[src/rtl/trs_port_bridge_if.sv]
// Bus-side and ESP-side signal bundle for trs_port_bridge.
// slave = the bridge itself; master = bus front-end plus ESP command engine.
interface trs_port_bridge_if;
  logic [7:0]  a_in;
  logic [7:0]  d_in;
  logic        iorq_n;
  logic        rd_n;
  logic        wr_n;
  logic        m1_n;
  logic [7:0]  d_out;
  logic        d_oe;
  logic        wait_out;
  logic        evt_valid;
  logic [16:0] evt_data;
  logic        evt_ready;
  logic        rsp_valid;
  logic [7:0]  rsp_data;

  // evt: an entry transfers on every clk_in edge where evt_valid & evt_ready;
  // evt_data is stable while evt_valid is high. rsp_valid is a one-cycle pulse.
  modport slave (
    input  a_in, d_in, iorq_n, rd_n, wr_n, m1_n, evt_ready, rsp_valid, rsp_data,
    output d_out, d_oe, wait_out, evt_valid, evt_data
  );

  modport master (
    output a_in, d_in, iorq_n, rd_n, wr_n, m1_n, evt_ready, rsp_valid, rsp_data,
    input  d_out, d_oe, wait_out, evt_valid, evt_data
  );
endinterface

[src/rtl/trs_port_bridge.sv]
// Z80 I/O-port bridge: decodes IN/OUT to a port window, queues events for the ESP side.
// Optional IN timeout enabled by defining TRS_BRIDGE_TIMEOUT_EN.
module trs_port_bridge #(
  parameter logic [7:0] BASE_PORT    = 8'hE0,
  parameter int         NUM_PORTS    = 8,
  parameter int         FIFO_DEPTH   = 16,
  parameter int         WAIT_TIMEOUT = 4096
) (
  input  logic              clk_in,
  input  logic              reset_n,
  trs_port_bridge_if.slave  bus,
  output logic              timeout_flag,
  output logic [2:0]        state_dbg
);
  localparam int         AW        = $clog2(FIFO_DEPTH);
  localparam int         CW        = AW + 1;
  localparam logic [7:0] PORT_MASK = ~8'(NUM_PORTS - 1);

  if (((BASE_PORT & ~PORT_MASK) != 8'h00) || (WAIT_TIMEOUT < 1)) begin : g_bad_param
    $error("trs_port_bridge: BASE_PORT misaligned or WAIT_TIMEOUT < 1");
  end

  typedef enum logic [2:0] {ST_IDLE, ST_WR_STALL, ST_RD_WAIT, ST_RD_DRIVE, ST_END} state_t;
  state_t state, state_next;

  logic [16:0]   mem [FIFO_DEPTH];
  logic [AW-1:0] wr_ptr, rd_ptr;
  logic [CW-1:0] count, rd_ahead;
  logic          full, pop, push, can_push, discard;
  logic [16:0]   push_data, pend_evt, pend_next;
  logic          armed, prev_active, active, start;
  logic          wait_q, wait_next, d_oe_q, d_oe_next;
  logic [7:0]    d_out_q, d_out_next;
  logic          rd_pushed, rd_mark, rd_clear;

  assign active   = ~bus.iorq_n & bus.m1_n & ((bus.a_in & PORT_MASK) == BASE_PORT)
                    & (~bus.wr_n | ~bus.rd_n);
  // armed stays low after reset until iorq_n is seen high, so a held strobe cannot trigger
  assign start    = armed & active & ~prev_active;
  assign full     = (count == CW'(FIFO_DEPTH));
  assign pop      = bus.evt_valid & bus.evt_ready;
  assign can_push = ~full | pop;

  assign bus.evt_valid = (count != '0);
  assign bus.evt_data  = bus.evt_valid ? mem[rd_ptr] : 17'h0;
  assign bus.d_out     = d_out_q;
  assign bus.d_oe      = d_oe_q;
  assign bus.wait_out  = wait_q;
  assign state_dbg     = state;

`ifdef TRS_BRIDGE_TIMEOUT_EN
  localparam int TW = $clog2(WAIT_TIMEOUT + 1);
  logic [TW-1:0] tmo_cnt;
  logic          tmo_fire;
  logic          tmo_flag_q;

  always_ff @(posedge clk_in) begin
    if (!reset_n || state != ST_RD_WAIT) tmo_cnt <= '0;
    else                                 tmo_cnt <= tmo_cnt + TW'(1);
    if (!reset_n)      tmo_flag_q <= 1'b0;
    else if (tmo_fire) tmo_flag_q <= 1'b1;
  end
  assign timeout_flag = tmo_flag_q;
`else
  assign timeout_flag = 1'b0;
`endif

  always_comb begin
    state_next = state;
    wait_next  = wait_q;
    d_oe_next  = d_oe_q;
    d_out_next = d_out_q;
    push       = 1'b0;
    push_data  = pend_evt;
    pend_next  = pend_evt;
    rd_mark    = 1'b0;
    rd_clear   = 1'b0;
    discard    = 1'b0;
`ifdef TRS_BRIDGE_TIMEOUT_EN
    tmo_fire   = 1'b0;
`endif
    case (state)
      ST_IDLE: begin
        if (start) begin
          if (!bus.wr_n) begin
            push_data = {1'b0, bus.a_in, bus.d_in};
            pend_next = push_data;
            if (can_push) begin
              push       = 1'b1;
              state_next = ST_END;
            end else begin
              wait_next  = 1'b1;
              state_next = ST_WR_STALL;
            end
          end else begin
            push_data  = {1'b1, bus.a_in, 8'h00};
            pend_next  = push_data;
            wait_next  = 1'b1;
            state_next = ST_RD_WAIT;
            if (can_push) begin
              push    = 1'b1;
              rd_mark = 1'b1;
            end
          end
        end
      end
      ST_WR_STALL: begin
        if (can_push) begin
          push       = 1'b1;
          wait_next  = 1'b0;
          state_next = ST_END;
        end
      end
      ST_RD_WAIT: begin
        if (!rd_pushed) begin
          if (can_push) begin
            push    = 1'b1;
            rd_mark = 1'b1;
          end
        end else if (rd_ahead == '0 && bus.rsp_valid) begin
          d_out_next = bus.rsp_data;
          d_oe_next  = 1'b1;
          wait_next  = 1'b0;
          rd_clear   = 1'b1;
          state_next = ST_RD_DRIVE;
        end
`ifdef TRS_BRIDGE_TIMEOUT_EN
        // The read event is the newest entry while the Z80 is stalled, so dropping it is a tail pop
        if (state_next == ST_RD_WAIT && tmo_cnt == TW'(WAIT_TIMEOUT - 1)) begin
          push       = 1'b0;
          rd_mark    = 1'b0;
          discard    = rd_pushed && (rd_ahead != '0) && !(pop && rd_ahead == CW'(1));
          d_out_next = 8'hFF;
          d_oe_next  = 1'b1;
          wait_next  = 1'b0;
          rd_clear   = 1'b1;
          tmo_fire   = 1'b1;
          state_next = ST_RD_DRIVE;
        end
`endif
      end
      ST_RD_DRIVE: begin
        if (bus.iorq_n || bus.rd_n) begin
          d_oe_next  = 1'b0;
          state_next = ST_IDLE;
        end
      end
      ST_END: begin
        if (bus.iorq_n) state_next = ST_IDLE;
      end
      default: state_next = ST_IDLE;
    endcase
  end

  always_ff @(posedge clk_in) begin
    if (push) mem[wr_ptr] <= push_data;
  end

  always_ff @(posedge clk_in) begin
    if (!reset_n) begin
      state       <= ST_IDLE;
      armed       <= 1'b0;
      prev_active <= 1'b0;
      wait_q      <= 1'b0;
      d_oe_q      <= 1'b0;
      d_out_q     <= 8'h00;
      pend_evt    <= 17'h0;
      wr_ptr      <= '0;
      rd_ptr      <= '0;
      count       <= '0;
      rd_pushed   <= 1'b0;
      rd_ahead    <= '0;
    end else begin
      state       <= state_next;
      prev_active <= active;
      if (bus.iorq_n) armed <= 1'b1;
      wait_q      <= wait_next;
      d_oe_q      <= d_oe_next;
      d_out_q     <= d_out_next;
      pend_evt    <= pend_next;
      if (push)         wr_ptr <= wr_ptr + AW'(1);
      else if (discard) wr_ptr <= wr_ptr - AW'(1);
      if (pop) rd_ptr <= rd_ptr + AW'(1);
      count <= count + CW'(push) - CW'(pop) - CW'(discard);
      // rd_ahead = entries still to pop up to and including the pending read event
      if (rd_clear) begin
        rd_pushed <= 1'b0;
        rd_ahead  <= '0;
      end else if (rd_mark) begin
        rd_pushed <= 1'b1;
        rd_ahead  <= count + CW'(1) - CW'(pop);
      end else if (pop && rd_ahead != '0) begin
        rd_ahead  <= rd_ahead - CW'(1);
      end
    end
  end
endmodule

[src/flat_wrapper.sv]
// flat-port wrapper written by rule: the top's interface ports become plain ports
module trs_port_bridge_flat 
#(
  parameter logic [7:0] BASE_PORT    = 8'hE0,
  parameter int         NUM_PORTS    = 8,
  parameter int         FIFO_DEPTH   = 16,
  parameter int         WAIT_TIMEOUT = 4096
)
  (clk_in, reset_n, timeout_flag, state_dbg, bus_a_in, bus_d_in, bus_iorq_n, bus_rd_n, bus_wr_n, bus_m1_n, bus_evt_ready, bus_rsp_valid, bus_rsp_data, bus_d_out, bus_d_oe, bus_wait_out, bus_evt_valid, bus_evt_data);
  trs_port_bridge_if bus_i ();
  input  logic clk_in;
  input  logic reset_n;
  output logic timeout_flag;
  output logic [2:0] state_dbg;
  input wire logic [$bits(bus_i.a_in)-1:0] bus_a_in;
  input wire logic [$bits(bus_i.d_in)-1:0] bus_d_in;
  input wire logic [$bits(bus_i.iorq_n)-1:0] bus_iorq_n;
  input wire logic [$bits(bus_i.rd_n)-1:0] bus_rd_n;
  input wire logic [$bits(bus_i.wr_n)-1:0] bus_wr_n;
  input wire logic [$bits(bus_i.m1_n)-1:0] bus_m1_n;
  input wire logic [$bits(bus_i.evt_ready)-1:0] bus_evt_ready;
  input wire logic [$bits(bus_i.rsp_valid)-1:0] bus_rsp_valid;
  input wire logic [$bits(bus_i.rsp_data)-1:0] bus_rsp_data;
  output wire logic [$bits(bus_i.d_out)-1:0] bus_d_out;
  output wire logic [$bits(bus_i.d_oe)-1:0] bus_d_oe;
  output wire logic [$bits(bus_i.wait_out)-1:0] bus_wait_out;
  output wire logic [$bits(bus_i.evt_valid)-1:0] bus_evt_valid;
  output wire logic [$bits(bus_i.evt_data)-1:0] bus_evt_data;
  assign bus_i.a_in = bus_a_in;
  assign bus_i.d_in = bus_d_in;
  assign bus_i.iorq_n = bus_iorq_n;
  assign bus_i.rd_n = bus_rd_n;
  assign bus_i.wr_n = bus_wr_n;
  assign bus_i.m1_n = bus_m1_n;
  assign bus_i.evt_ready = bus_evt_ready;
  assign bus_i.rsp_valid = bus_rsp_valid;
  assign bus_i.rsp_data = bus_rsp_data;
  assign bus_d_out = bus_i.d_out;
  assign bus_d_oe = bus_i.d_oe;
  assign bus_wait_out = bus_i.wait_out;
  assign bus_evt_valid = bus_i.evt_valid;
  assign bus_evt_data = bus_i.evt_data;
  trs_port_bridge #(.BASE_PORT(BASE_PORT), .NUM_PORTS(NUM_PORTS), .FIFO_DEPTH(FIFO_DEPTH), .WAIT_TIMEOUT(WAIT_TIMEOUT)) u_core (.clk_in(clk_in), .reset_n(reset_n), .bus(bus_i), .timeout_flag(timeout_flag), .state_dbg(state_dbg));
endmodule
[config.mk]
export PLATFORM = ihp-sg13g2
export DESIGN_NAME = trs_port_bridge_flat
export DESIGN_NICKNAME = d
export VERILOG_FILES = /design/src/rtl/trs_port_bridge_if.sv /design/src/rtl/trs_port_bridge.sv /design/src/flat_wrapper.sv
export SDC_FILE = /design/constraint.sdc
export NUM_CORES = 1
export LEC_CHECK = 0
export BUFFER_PORTS_ARGS = -buffer_cell sg13g2_buf_4
export CAP_MARGIN = 10
export CORE_ASPECT_RATIO = 0.9
export CORE_MARGIN = 20
export CORE_UTILIZATION = 60
export CTS_BUF_LIST = sg13g2_buf_16
export DETAILED_ROUTE_END_ITERATION = 10
export PLACE_DENSITY_LB_ADDON = 0.2
export SLEW_MARGIN = 20
export SYNTH_ARGS = -nofsm -noshare
export SYNTH_HDL_FRONTEND = slang
export SYNTH_SLANG_ARGS = --single-unit
[constraint.sdc]
create_clock -name clk_in -period 2.01 [get_ports clk_in]
set_clock_uncertainty 0.1 [all_clocks]
set_input_delay 0.201 -clock clk_in [delete_from_list [all_inputs] [get_ports clk_in]]
set_output_delay 0.201 -clock clk_in [all_outputs]
set_load 0.01 [all_outputs]
After elaboration in Yosys (flattened, before gate mapping). Memory sizes are Yosys's and may differ from the RTL's. A register that Yosys moved wholly into a read port is not among the register bits. Index checks and enable logic that the tools add are counted. Widths: inputs -> output; s select.

Flip-flop bits (word level): 51. Memory bits (writable): 272. Input port bits: 32. Output and inout bits: 32. Logic and storage cells: 103. Memories kept: 1.

Add/sub/neg operators: 7. Eq/ne operators: 13. Multiplexer cells: 41. Bitwise operators: 14. Reduce and logical (&&, ||, !) cells: 15.

Memory list: u_core.mem (words 16, bits a word 17, read ports 1, clocked after Yosys merged registers in 1, wr ports 1, line trs_port_bridge.sv:26) `logic [16:0] mem [FIFO_DEPTH];`.

Operator list (count): $mux 17 (4); $mux 3 (8); $mux 1 (19); $pmux 3 s5 (1); $mux 4 (3); $reduce_and 6->1 (2); $eq 5x5->1 const B (2); $mux 5 (2); $ne 2x1->1 const B (5); $reduce_bool 5->1 (2); $sub 5x1->5 (2); $add 4x1->4 const B (2); $and 1x1->1 (6); $eq 3x2->1 const B (2); $not 1->1 (6); $pmux 1 s3 (2); $add 5x1->5 (1); $add 5x1->5 const B (1); $logic_not 5->1 (1); $sub 5x1->5 const B (1); $pmux 1 s2 (2); $reduce_and 4->1 (1); $reduce_bool 2->1 (2); $eq 3x1->1 const B (1); 10 further kinds (12).

Logic depth before layout (Yosys ltp). Gate-level depths: netlist of run 1.

Word-level depth: 10. Depth in mapped cells: 10.

Worst setup path after synthesis of run 1. Ideal clock, no wire load.

Path kind: register to register. Start: register u_core.state[2] (netlist: u_core.state_dbg[2]). End: memory u_core.mem[7][13]. Library setup time: 122 ps. Arrival time: 1302 ps. Data required time: 1788 ps. Path slack: 486 ps. Stages on the path, launching flop included: 11. Path buffers: 5. Period minus slack after synthesis: 1524 ps. Path through: dfrbpq_1 buf_4 or3_1 nor4_2 a22oi_1 buf_4 buf_16 nor3_2 buf_8 buf_16 mux2_1.

Word-level cells in the longest chain between the ends: 4. Elaborated cells on any way between the ends: 7. Classes of those cells: eq/ne (2); mux (4); reduce/logical (1).

Ends and longest elaborated chain: start: declaration (line trs_port_bridge.sv:24) `state_t state, state_next;`; start signal: assignment (line trs_port_bridge.sv:174) `state <= state_next;`; $eq 3x2->1 (tied with other cells) (line trs_port_bridge.sv:82) `case (state)`; $pmux 1 s3 (line trs_port_bridge.sv:82); $mux 1 (line trs_port_bridge.sv:156) `if (push) mem[wr_ptr] <= push_data;`; $mux 1 (not written as such) (line trs_port_bridge.sv:156); end: declaration (line trs_port_bridge.sv:26).

Several ways; a longest one is shown, not always the timed one.

Worst setup path in the final report of run 1.
Start: register u_core.state[2] (netlist: u_core.state_dbg[2]). End: memory u_core.mem[15][6].

Same word-level chain as after synthesis.

==> impl_metrics.yaml, run 1 <==
route:
  drt_iter0_drc: 360
  num_vias: 9570
  drtAntennaViolNets: 0
  drt-wirelength-per-cell_um: 31.3
  drt_wl_total_um: 50300
  drc_errors: 0
  dr.pass1.iters: 4
  vias_per_cell: 5.95
logic_synthesis:
  synth_mux_area_share_pct: 29.4
  yosys_warnings: 1
  synth_seq_area_share_pct: 54.9
  synthSimpleGateAreaFrac_pct: 6.34
  netlist_instances: 1128
  synth_xor_area_share_pct: 0.398
  synth-compound-area-share_pct: 2.21
  ys_types: 36
  synth_area_um2: 29200
  synth_comb_area_leader: "multiplexers"
  synth-seq-cells: 327
  avgSynthCellArea_um2: 25.9
power_and_ir_drop:
  p_seq_share_pct: 55.4
  peakVddDrop_uv: 7510
  intPower_mw: 13.6
  p_clk_share_pct: 37.6
  combPwrFrac_pct: 7.0
  power_switching_mw: 2.53
  p_per_area_nw_per_um2: 466
  netSwitchingFraction_pct: 15.6
  p_leak_nw: 1050
grt:
  overflow: 0
  grt_max_degree: 9
  grt_util_all_layers_pct: 9.78
  grt_pass1_wl_um: 76800
  grt_pass1_vias: 10541
  antenna_found_initial: 0
run_status:
  outcome: "finished, violations left"
  violations: "negative setup slack"
sta:
  setup_ws_ns: -0.00848
  clock.fmax_mhz: 495
  hold_viol_final: 0
  final.period_utilization_pct: 100
  timing.setup.tns_ns: -0.00848
  relSlewSlack_pct: 85.9
  drv_fanout: 0
  hold-worst-slack_ns: 0.0202
  tightest_slew_ns: 0.355
  slew_violations: 0
  finalSetupViolCount: 1
  period_minus_slack_ns: 2.02
  rsz0062_at_grt: "true"
placement:
  routabilityCongestion: 0.512
  dpl.hpwl_um: 36100
  port_buffers: 62
clocking:
  numCtsBuffers: 50
  cts_setup_buffers: 0
  htreeDepth: 3
  clk_latency_ns: 0.27
  cts.sinks: 327
  cts_tree: "built"
  clk_pin_slew_worst_paths_ns: 0.03
  cts_buffer_depth: 3
  root_buffer: "buf_16"
setup_path:
  cp_slowest_stage_delay_ns: 0.31
  path_cells: "or3_1 -> nor4_2 -> a22oi_1 -> buf_1 -> nor3_1 -> buf_4 -> mux2_1"
  worst-path-buf-inv: 2
  end_kind: "register"
  slowest_stage: "nor3_1"
  critPathMaxFanout: 8
  cp-start-kind: "register"
  critPathKind: "reg -> reg"
  cp_top_family: "simple AND/OR/NAND/NOR gates"
  arrival_ns: 2.06
  cp.required_ns: 2.05
floorplanning:
  row_count: 54
  io-pin-count: 64
  start_util_pct: 61.6
  fp.dieH_um: 249
  dieArea_um2: 67900
  die_width_um: 272
  nWellTaps: 0
  core_um2: 47300
cells_and_area:
  nets: 1635
  num_antenna_cells: 0
  drive_above_1_share_pct: 11.8
  syn_to_final_growth_pct: 18.8
flow_run:
  cap_violations: 0
min_path:
  hold_class: "in -> reg"
==> flip-flops by register name, summed over array words and instances (netlist names), 3 cells and up, named ones only <==
name / flops
u_core.rd_ahead: 5
u_core.mem: 272
u_core.state_dbg: 3
u_core.pend_evt: 17
u_core.bus.d_out: 8
u_core.rd_ptr: 4
u_core.count: 5
u_core.wr_ptr: 4
==> worst register-to-register path, delay by kind of cell, from the launching register on <==
kind / cells / stage delay, ns
flip-flops: 1 / 0.24
AND/OR/NAND/NOR: 3 / 0.67
AO/OA/AOI/OAI: 1 / 0.22
buffers and inverters: 2 / 0.46
multiplexers: 1 / 0.20
==> cell usage after synthesis (all sizes together) <==
master,number,share of area [%]
or2,5,0.16
a21o,2,0.087
a221oi,10,0.50
and2,39,1.2
nand2,34,0.85
nand2b,10,0.31
mux2,306,19
tielo,1,0.025
a21oi,26,0.81
nor3,29,1.1
nor2b,20,0.62
inv,16,0.30
nand4,5,0.19
buf,124,6.4
and3,1,0.044
nor2,34,0.86
xnor2,2,0.10
mux4,79,10
or3,3,0.13
dfrbpq,327,55
tiehi,1,0.025
and4,1,0.050
nand3,11,0.34
nand3b,1,0.044
a22oi,2,0.074
o21ai,24,0.75
nor4,5,0.26
xor2,6,0.30
or4,4,0.20
==> cell usage in the layout (no fill, tap or decap), types with 3 or more instances in the layout <==
master	n
dfrbpq_1	325
a221oi_1	10
o21ai_1	24
mux2_1	306
nand3_1	11
inv_1	17
nor3_2	9
xor2_1	6
or4_1	4
tiehi	327
nor2_1	33
buf_2	43
a21oi_1	26
or2_1	5
nand4_1	5
nor2b_1	20
nand2b_1	10
buf_4	70
dlygate4sd3_1	10
buf_16	57
and2_1	39
buf_1	92
or3_1	3
nor3_1	20
buf_8	6
nand2_1	34
mux4_1	79
nor4_1	3
==> path summary, 6_finish.rpt <==
path | from | to | slack [ns] | depth (start not counted)
setup reg to reg | u_core.state_dbg[2]$_SDFFE_PN0P_ | u_core.mem[15][6]$_DFFE_PP_ | -0.008 | 7
hold / removal | reset_n | u_core.pend_evt[8]$_SDFF_PN0_ | 0.02 | 2
hold reg to reg | u_core.bus.d_out[6]$_SDFFE_PN0P_ | u_core.bus.d_out[6]$_SDFFE_PN0P_ | 0.21 | 2
setup / recovery | u_core.state_dbg[2]$_SDFFE_PN0P_ | u_core.mem[15][6]$_DFFE_PP_ | -0.008 | 7
==> power by group through the flow <==
stage	Combinational [mW]	Clock, mW	Sequential, mW
6_report	1.14	6.07	8.95
5_1_grt	1.21	6.32	8.95
4_1_cts	1.13	6.09	8.94
3_5_place_dp	1.12	0	9.01
3_3_place_gp	1.12	0	9.01
2_1_floorplan	0.849	0	8.97
==> layer usage <==
layer | track usage (%) | vias to the layer above | wire [µm]
Metal3 | 16.2 | 122 | 22900
Metal2 | 23.4 | 4420 | 26400
Metal4 | 0.216 | 2 | 948
Metal1 | - | 5026 | -
Metal5 | 0 | - | 32
==> repair_timing <==
item                                   4_1_cts  5_1_grt
resized for setup                            0       11
setup endpoints to repair                    0       62
hold buffers                                10        0
endpoints found under the hold margin        9        0
==> cells by family after synthesis <==
group	after synthesis
multiplexers	385
flip-flops	327
AND/OR/NAND/NOR	202
buffers and inverters	140
XOR/XNOR	8
AO/OA/AOI/OAI	64
other	2
==> layout make-up <==
type	count	area, µm²
multi-input cells	659	11200
fillers	1844	12700
flip-flops and latches	327	16000
inverters	16	87.1
repair buffers	221	2380
clock inverters	1	5.44
clock buffers	57	2590
tie cells	328	2380
==> per-stage QoR <==
stage	power (mW)	setup WS, ns	util, %	instances	cell area (µm²)
2_1_floorplan	9.82	0.486	-	1454	31500
3_3_place_gp	10.1	0.129	67.3	1541	31900
3_5_place_dp	10.1	0.0654	67.3	1541	31900
4_1_cts	16.2	0.00878	73.1	1609	34600
5_1_grt	16.5	-0.0358	73.2	1609	34600
6_report	16.2	-0.00848	73.2	1609	34600
No activity file was read; power rests on OpenSTA's default activity.
==> run 2, diff against run 1 <==
--- a/config.mk
+++ b/config.mk
@@ -7,7 +7,6 @@
 export LEC_CHECK = 0
 export BUFFER_PORTS_ARGS = -buffer_cell sg13g2_buf_4
 export CAP_MARGIN = 10
-export CORE_ASPECT_RATIO = 0.9
 export CORE_MARGIN = 20
 export CORE_UTILIZATION = 60
 export CTS_BUF_LIST = sg13g2_buf_16
==> run 2 against run 1 <==
  * The run now ends clean
  * Non-clock buffer count is 6 higher
  * Sequential power barely moved
  * Final cell count increased by 0.37%
  * Clock power is essentially flat
  * Register-to-register slack improved by 0.12 ns
  * Die area about the same
  * Via count rose by 0.71%
  * Combinational power is essentially flat
  * Worst hold slack improved by 0.022 ns
  * Count of clock-buffer cells in the layout unchanged
  * Setup slack gained 0.10 ns
  * Critical path type is now in -> reg
==> impl_metrics.yaml, run 2 (same netlist as run 1, synthesis figures left out) <==
run_status:
  outcome: "completed"
cells_and_area:
  top_register: "u_core.mem"
  drive_above_1_share_pct: 11.4
  mostFrequentLayoutCells: "dfrbpq_1 (327), tiehi (327), mux2_1 (305)"
  syn_to_final_growth_pct: 19.2
  largest_register_ff_count: 272
  fill_cells: 1821
  fin_util_pct: 73.4
  nets: 1641
  num_antenna_cells: 0
power_and_ir_drop:
  p_per_area_nw_per_um2: 465
  peakVddDrop_uv: 6240
  total_power_mw: 16.2
  p_leak_nw: 1050
floorplanning:
  dieArea_um2: 67800
  io-pin-count: 64
  start_util_pct: 61.6
  nWellTaps: 0
  row_count: 57
  fp.dieH_um: 260
  die_width_um: 260
  core_um2: 47400
flow_run:
  cap_violations: 0
setup_path:
  critPathKind: "in -> reg"
  path_common_cell: "buf_4"
  path_cells: "dlygate4sd3_1 -> buf_4 -> nand2_1 -> nor4_2 -> a22oi_1 -> buf_8 -> buf_4 -> nor3_1 -> buf_2 -> mux2_1"
  arrival_ns: 1.96
  slowest_stage: "dlygate4sd3_1"
  critPathMaxFanout: 8
  cp-start-kind: "input pin"
  r2r-end: "u_core.mem[2][6]$_DFFE_PP_"
  reg2regPathDepth: 8
  end_kind: "register"
  cp_slowest_stage_delay_ns: 0.36
  timing.rr.start: "u_core.state_dbg[2]$_SDFFE_PN0P_"
  worst-r2r-setup-slack_ns: 0.11
  cp.required_ns: 2.06
clocking:
  clk_pin_slew_worst_paths_ns: 0.02
  clk_latency_ns: 0.27
  cts.sinks: 327
  htreeDepth: 3
  cts_buffer_depth: 3
  numCtsBuffers: 50
  root_buffer: "buf_16"
  cts_tree: "built"
sta:
  timing.setup.tns_ns: 0
  finalSetupViolCount: 0
  relSlewSlack_pct: 83.6
  clock.fmax_mhz: 522
  rsz0062_at_grt: "false"
  setup_ws_ns: 0.0937
  slew_violations: 0
  drv_fanout: 0
  hold-worst-slack_ns: 0.0425
  period_minus_slack_ns: 1.92
  hold_viol_final: 0
  final.period_utilization_pct: 95.3
  tightest_slew_ns: 0.412
min_path:
  holdCritStartpoint: "bus_iorq_n"
  hold_class: "in -> reg"
  min_to: "u_core.armed$_SDFFE_PN0P_"
  holdPathStages: 3
route:
  dr.pass1.iters: 4
  wl_metal4_um: 917
  drc_errors: 0
  drt-wirelength-per-cell_um: 31.4
  drt_wl_total_um: 50600
  wl_metal3_um: 22900
  top_layer: "Metal5"
  drt_iter0_drc: 541
  vias_per_cell: 5.97
  drtAntennaViolNets: 0
  metal2_length_um: 26800
  num_vias: 9638
grt:
  antenna_found_initial: 0
  grt_pass1_vias: 10532
  grt_pass1_wl_um: 77400
  overflow: 0
  grt_max_degree: 9
  grt_util_all_layers_pct: 9.79
placement:
  dp_worst_setup_slack_ns: 0.0110
  routabilityCongestion: 0.522
  dpl.hpwl_um: 36400
  port_buffers: 62
run 2: worst max path at each step:
| stage | startpoint | to | slack [ns] | cells after the start |
|---|---|---|---|---|
| 2_1_floorplan | u_core.state_dbg[2]$_SDFFE_PN0P_ | u_core.mem[7][13]$_DFFE_PP_ | 0.49 | 10 |
| 3_3_place_gp | u_core.state_dbg[2]$_SDFFE_PN0P_ | u_core.mem[0][11]$_DFFE_PP_ | 0.05 | 6 |
| 3_5_place_dp | u_core.state_dbg[2]$_SDFFE_PN0P_ | u_core.mem[0][11]$_DFFE_PP_ | 0.01 | 6 |
| 4_1_cts | u_core.state_dbg[2]$_SDFFE_PN0P_ | u_core.mem[2][13]$_DFFE_PP_ | 0.003 | 7 |
| 5_1_grt | u_core.count[2]$_SDFF_PN0_ | bus_evt_data[14] | 0.007 | 7 |
| 6_report | bus_m1_n | u_core.mem[2][6]$_DFFE_PP_ | 0.09 | 10 |
run 2: final cells by class:
cell class | instances | area (µm²) | area share (%)
inverter | 16 | 87.1 | 0.251
multi-input combinational | 659 | 11200 | 32.2
sequential | 327 | 16000 | 46.1
timing repair buffer | 227 | 2500 | 7.19
clock inverter | 1 | 5.44 | 0.0157
tie | 328 | 2380 | 6.85
clock buffer | 57 | 2590 | 7.44
run 2: repair_timing:
action                                  in CTS  in global routing
setup buffers                                0                  3
hold buffers                                11                  0
endpoints found under the setup margin       7                208
endpoints found under the hold margin       10                  0
pin swaps                                    0                  1
resized for setup                            2                  1
run 2: stage by stage:
step,std cells,area (µm²)
finish,1615,34800
global route,1615,34800
CTS,1612,34700
detailed placement,1543,31900
global placement,1543,31900
floorplan,1454,31500
run 2: critical path: cells and delay by family:
| family | cells | cell delay (ns) |
|---|---|---|
| buffers and inverters | 5 | 0.93 |
| and+or+nand+nor | 3 | 0.50 |
| muxes | 1 | 0.19 |
| AOI/OAI and AO/OA | 1 | 0.13 |
run 2: layer usage:
layer | global-route usage, % | vias up
Metal5 | 0 | -
Metal1 | - | 5038
Metal3 | 15.9 | 142
Metal2 | 23.9 | 4456
Metal4 | 0.222 | 2
run 2: power by group:
| group | switching (mW) | internal, mW |
|---|---|---|
| Sequential | 0.0370 | 8.89 |
| Combinational | 0.543 | 0.593 |
| Clock | 1.97 | 4.12 |
==> run 3, diff against run 2 <==
--- a/config.mk
+++ b/config.mk
@@ -11,6 +11,7 @@
 export CORE_UTILIZATION = 60
 export CTS_BUF_LIST = sg13g2_buf_16
 export DETAILED_ROUTE_END_ITERATION = 10
+export GPL_TIMING_DRIVEN = 0
 export PLACE_DENSITY_LB_ADDON = 0.2
 export SLEW_MARGIN = 20
 export SYNTH_ARGS = -nofsm -noshare
==> run 3 against run 2 <==
  * Sequential share of layout area is 2.0 points lower
  * Setup slack improved by 0.0071 ns
  * Power is 1.4% higher
==> impl_metrics.yaml, run 3 (same netlist as run 1, synthesis figures left out) <==
run_status:
  outcome: "completed"
power_and_ir_drop:
  power_switching_mw: 2.69
  p_per_area_nw_per_um2: 451
  peakVddDrop_uv: 7660
  intPower_mw: 13.7
  p_seq_share_pct: 54.5
  p_leak_nw: 996
  p_clk_share_pct: 37.4
  combPwrFrac_pct: 8.1
  netSwitchingFraction_pct: 16.4
cells_and_area:
  syn_to_final_growth_pct: 24.6
  largest_register_ff_count: 272
  mostFrequentLayoutCells: "tiehi (327), dfrbpq_1 (324), mux2_1 (306)"
  nets: 1697
  num_antenna_cells: 0
  fin_util_pct: 76.7
  seqCellArea_um2: 16000
  top_register: "u_core.mem"
  multi_input_area_um2: 11200
  drive_above_1_share_pct: 17.1
  stdcell_count: 1671
  fill_cells: 1737
  layout_commonest_cell: "tiehi"
sta:
  period_minus_slack_ns: 1.91
  slew_violations: 0
  final.period_utilization_pct: 95.0
  drv_fanout: 0
  tightest_slew_ns: 0.375
  clock.fmax_mhz: 524
  relSlewSlack_pct: 85.0
  timing.setup.tns_ns: 0
  hold_viol_final: 0
  finalSetupViolCount: 0
route:
  drt_wl_total_um: 58900
  drc_errors: 0
  drt_iter0_drc: 491
  vias_per_cell: 6.05
  drt-wirelength-per-cell_um: 35.3
  dr.pass1.iters: 4
  num_vias: 10102
  drtAntennaViolNets: 0
min_path:
  hold_class: "in -> reg"
  holdCritStartpoint: "bus_iorq_n"
setup_path:
  critPathMaxFanout: 8
  critPathKind: "reg -> reg"
  path_cells: "buf_4 -> buf_4 -> nor4_2 -> buf_4 -> buf_4 -> and2_1 -> buf_2 -> buf_8 -> buf_4 -> nor3_1 -> buf_4 -> buf_8 -> buf_4 -> mux2_1"
  end_kind: "register"
  cp.required_ns: 2.06
  arrival_ns: 1.96
  timing.rr.start: "u_core.count[2]$_SDFF_PN0_"
  startpoint: "u_core.count[2]$_SDFF_PN0_"
  path_common_cell: "buf_4"
  cp_slowest_stage_delay_ns: 0.18
  slowest_stage: "mux2_1"
  cp-start-kind: "register"
flow_run:
  cap_violations: 0
placement:
  dpl.hpwl_um: 42200
  place_inst: 1590
  port_buffers: 60
  routabilityCongestion: 0.522
clocking:
  numCtsBuffers: 50
  root_buffer: "buf_16"
  cts_tree: "built"
  cts.sinks: 327
  cts_buffer_depth: 3
  clk_latency_ns: 0.27
  htreeDepth: 3
  clk_pin_slew_worst_paths_ns: 0.03
grt:
  grt_util_all_layers_pct: 11.3
  grt_pass1_vias: 10812
  grt_max_degree: 9
  grt_pass1_wl_um: 86500
  antenna_found_initial: 0
  overflow: 0
floorplanning:
  row_count: 57
  core_um2: 47400
  nWellTaps: 0
  dieArea_um2: 67800
  io-pin-count: 64
  die_width_um: 260
  start_util_pct: 61.6
  fp.dieH_um: 260
==> run 3: worst max-delay path, delay by kind of cell, from the launching register on <==
kind	cells	cell delay, ns
DFF	1	0.17
buffers and inverters	10	1.06
muxes	1	0.18
and+or+nand+nor	3	0.28
==> run 3: worst paths after layout <==
kind | endpoint | slack [ns] | cells past startpoint
setup / recovery | u_core.mem[14][8]$_DFFE_PP_ | 0.10 | 14
hold / removal | u_core.armed$_SDFFE_PN0P_ | 0.05 | 3
setup reg to reg | u_core.mem[14][8]$_DFFE_PP_ | 0.10 | 14
hold reg to reg | u_core.bus.d_out[3]$_SDFFE_PN0P_ | 0.20 | 2
==> run 3: area by class of cell <==
class / instances / share of cell area [%]
clock buffers: 57 / 7.12
flip-flops and latches: 327 / 44.1
inverters: 16 / 0.245
clock inverters: 1 / 0.0150
tie cells: 328 / 6.55
plain buffers: 121 / 5.36
multi-input cells: 659 / 30.8
repair buffers: 162 / 5.78
==> run 3: what timing repair did <==
action,CTS,global route
gates resized for setup,99,27
pin swaps,2,4
gates cloned,0,0
endpoints found under the hold margin,9,0
endpoints found under the setup margin,249,198
setup buffers,7,9
hold buffers,10,0
==> run 3: layer usage <==
metal,vias up,routed length [µm],GRT usage [%]
Metal5,-,19,0
Metal3,194,26200,18.3
Metal2,4738,31500,27.8
Metal1,5168,-,-
Metal4,2,1180,0.172
==> run 3: per-stage QoR <==
step / area [µm²] / total power [mW] / hold WS, ns / setup WS, ns
2_1_floorplan: 31500 / 9.82 / 0.189 / 0.486
3_3_place_gp: 32400 / 10.1 / 0.195 / -0.118
3_5_place_dp: 32900 / 10.2 / 0.197 / -0.484
4_1_cts: 36100 / 16.3 / 0.0261 / 0.0106
5_1_grt: 36300 / 16.7 / 0.0350 / -0.00155
6_report: 36300 / 16.4 / 0.0532 / 0.101
==> run 3: power by group through the flow <==
stage / combinational (mW) / clock, mW / sequential, mW
5_1_grt: 1.41 / 6.33 / 8.93
6_report: 1.33 / 6.12 / 8.93
2_1_floorplan: 0.849 / 0 / 8.97
3_3_place_gp: 1.17 / 0 / 8.97
3_5_place_dp: 1.25 / 0 / 8.97
4_1_cts: 1.29 / 6.11 / 8.92
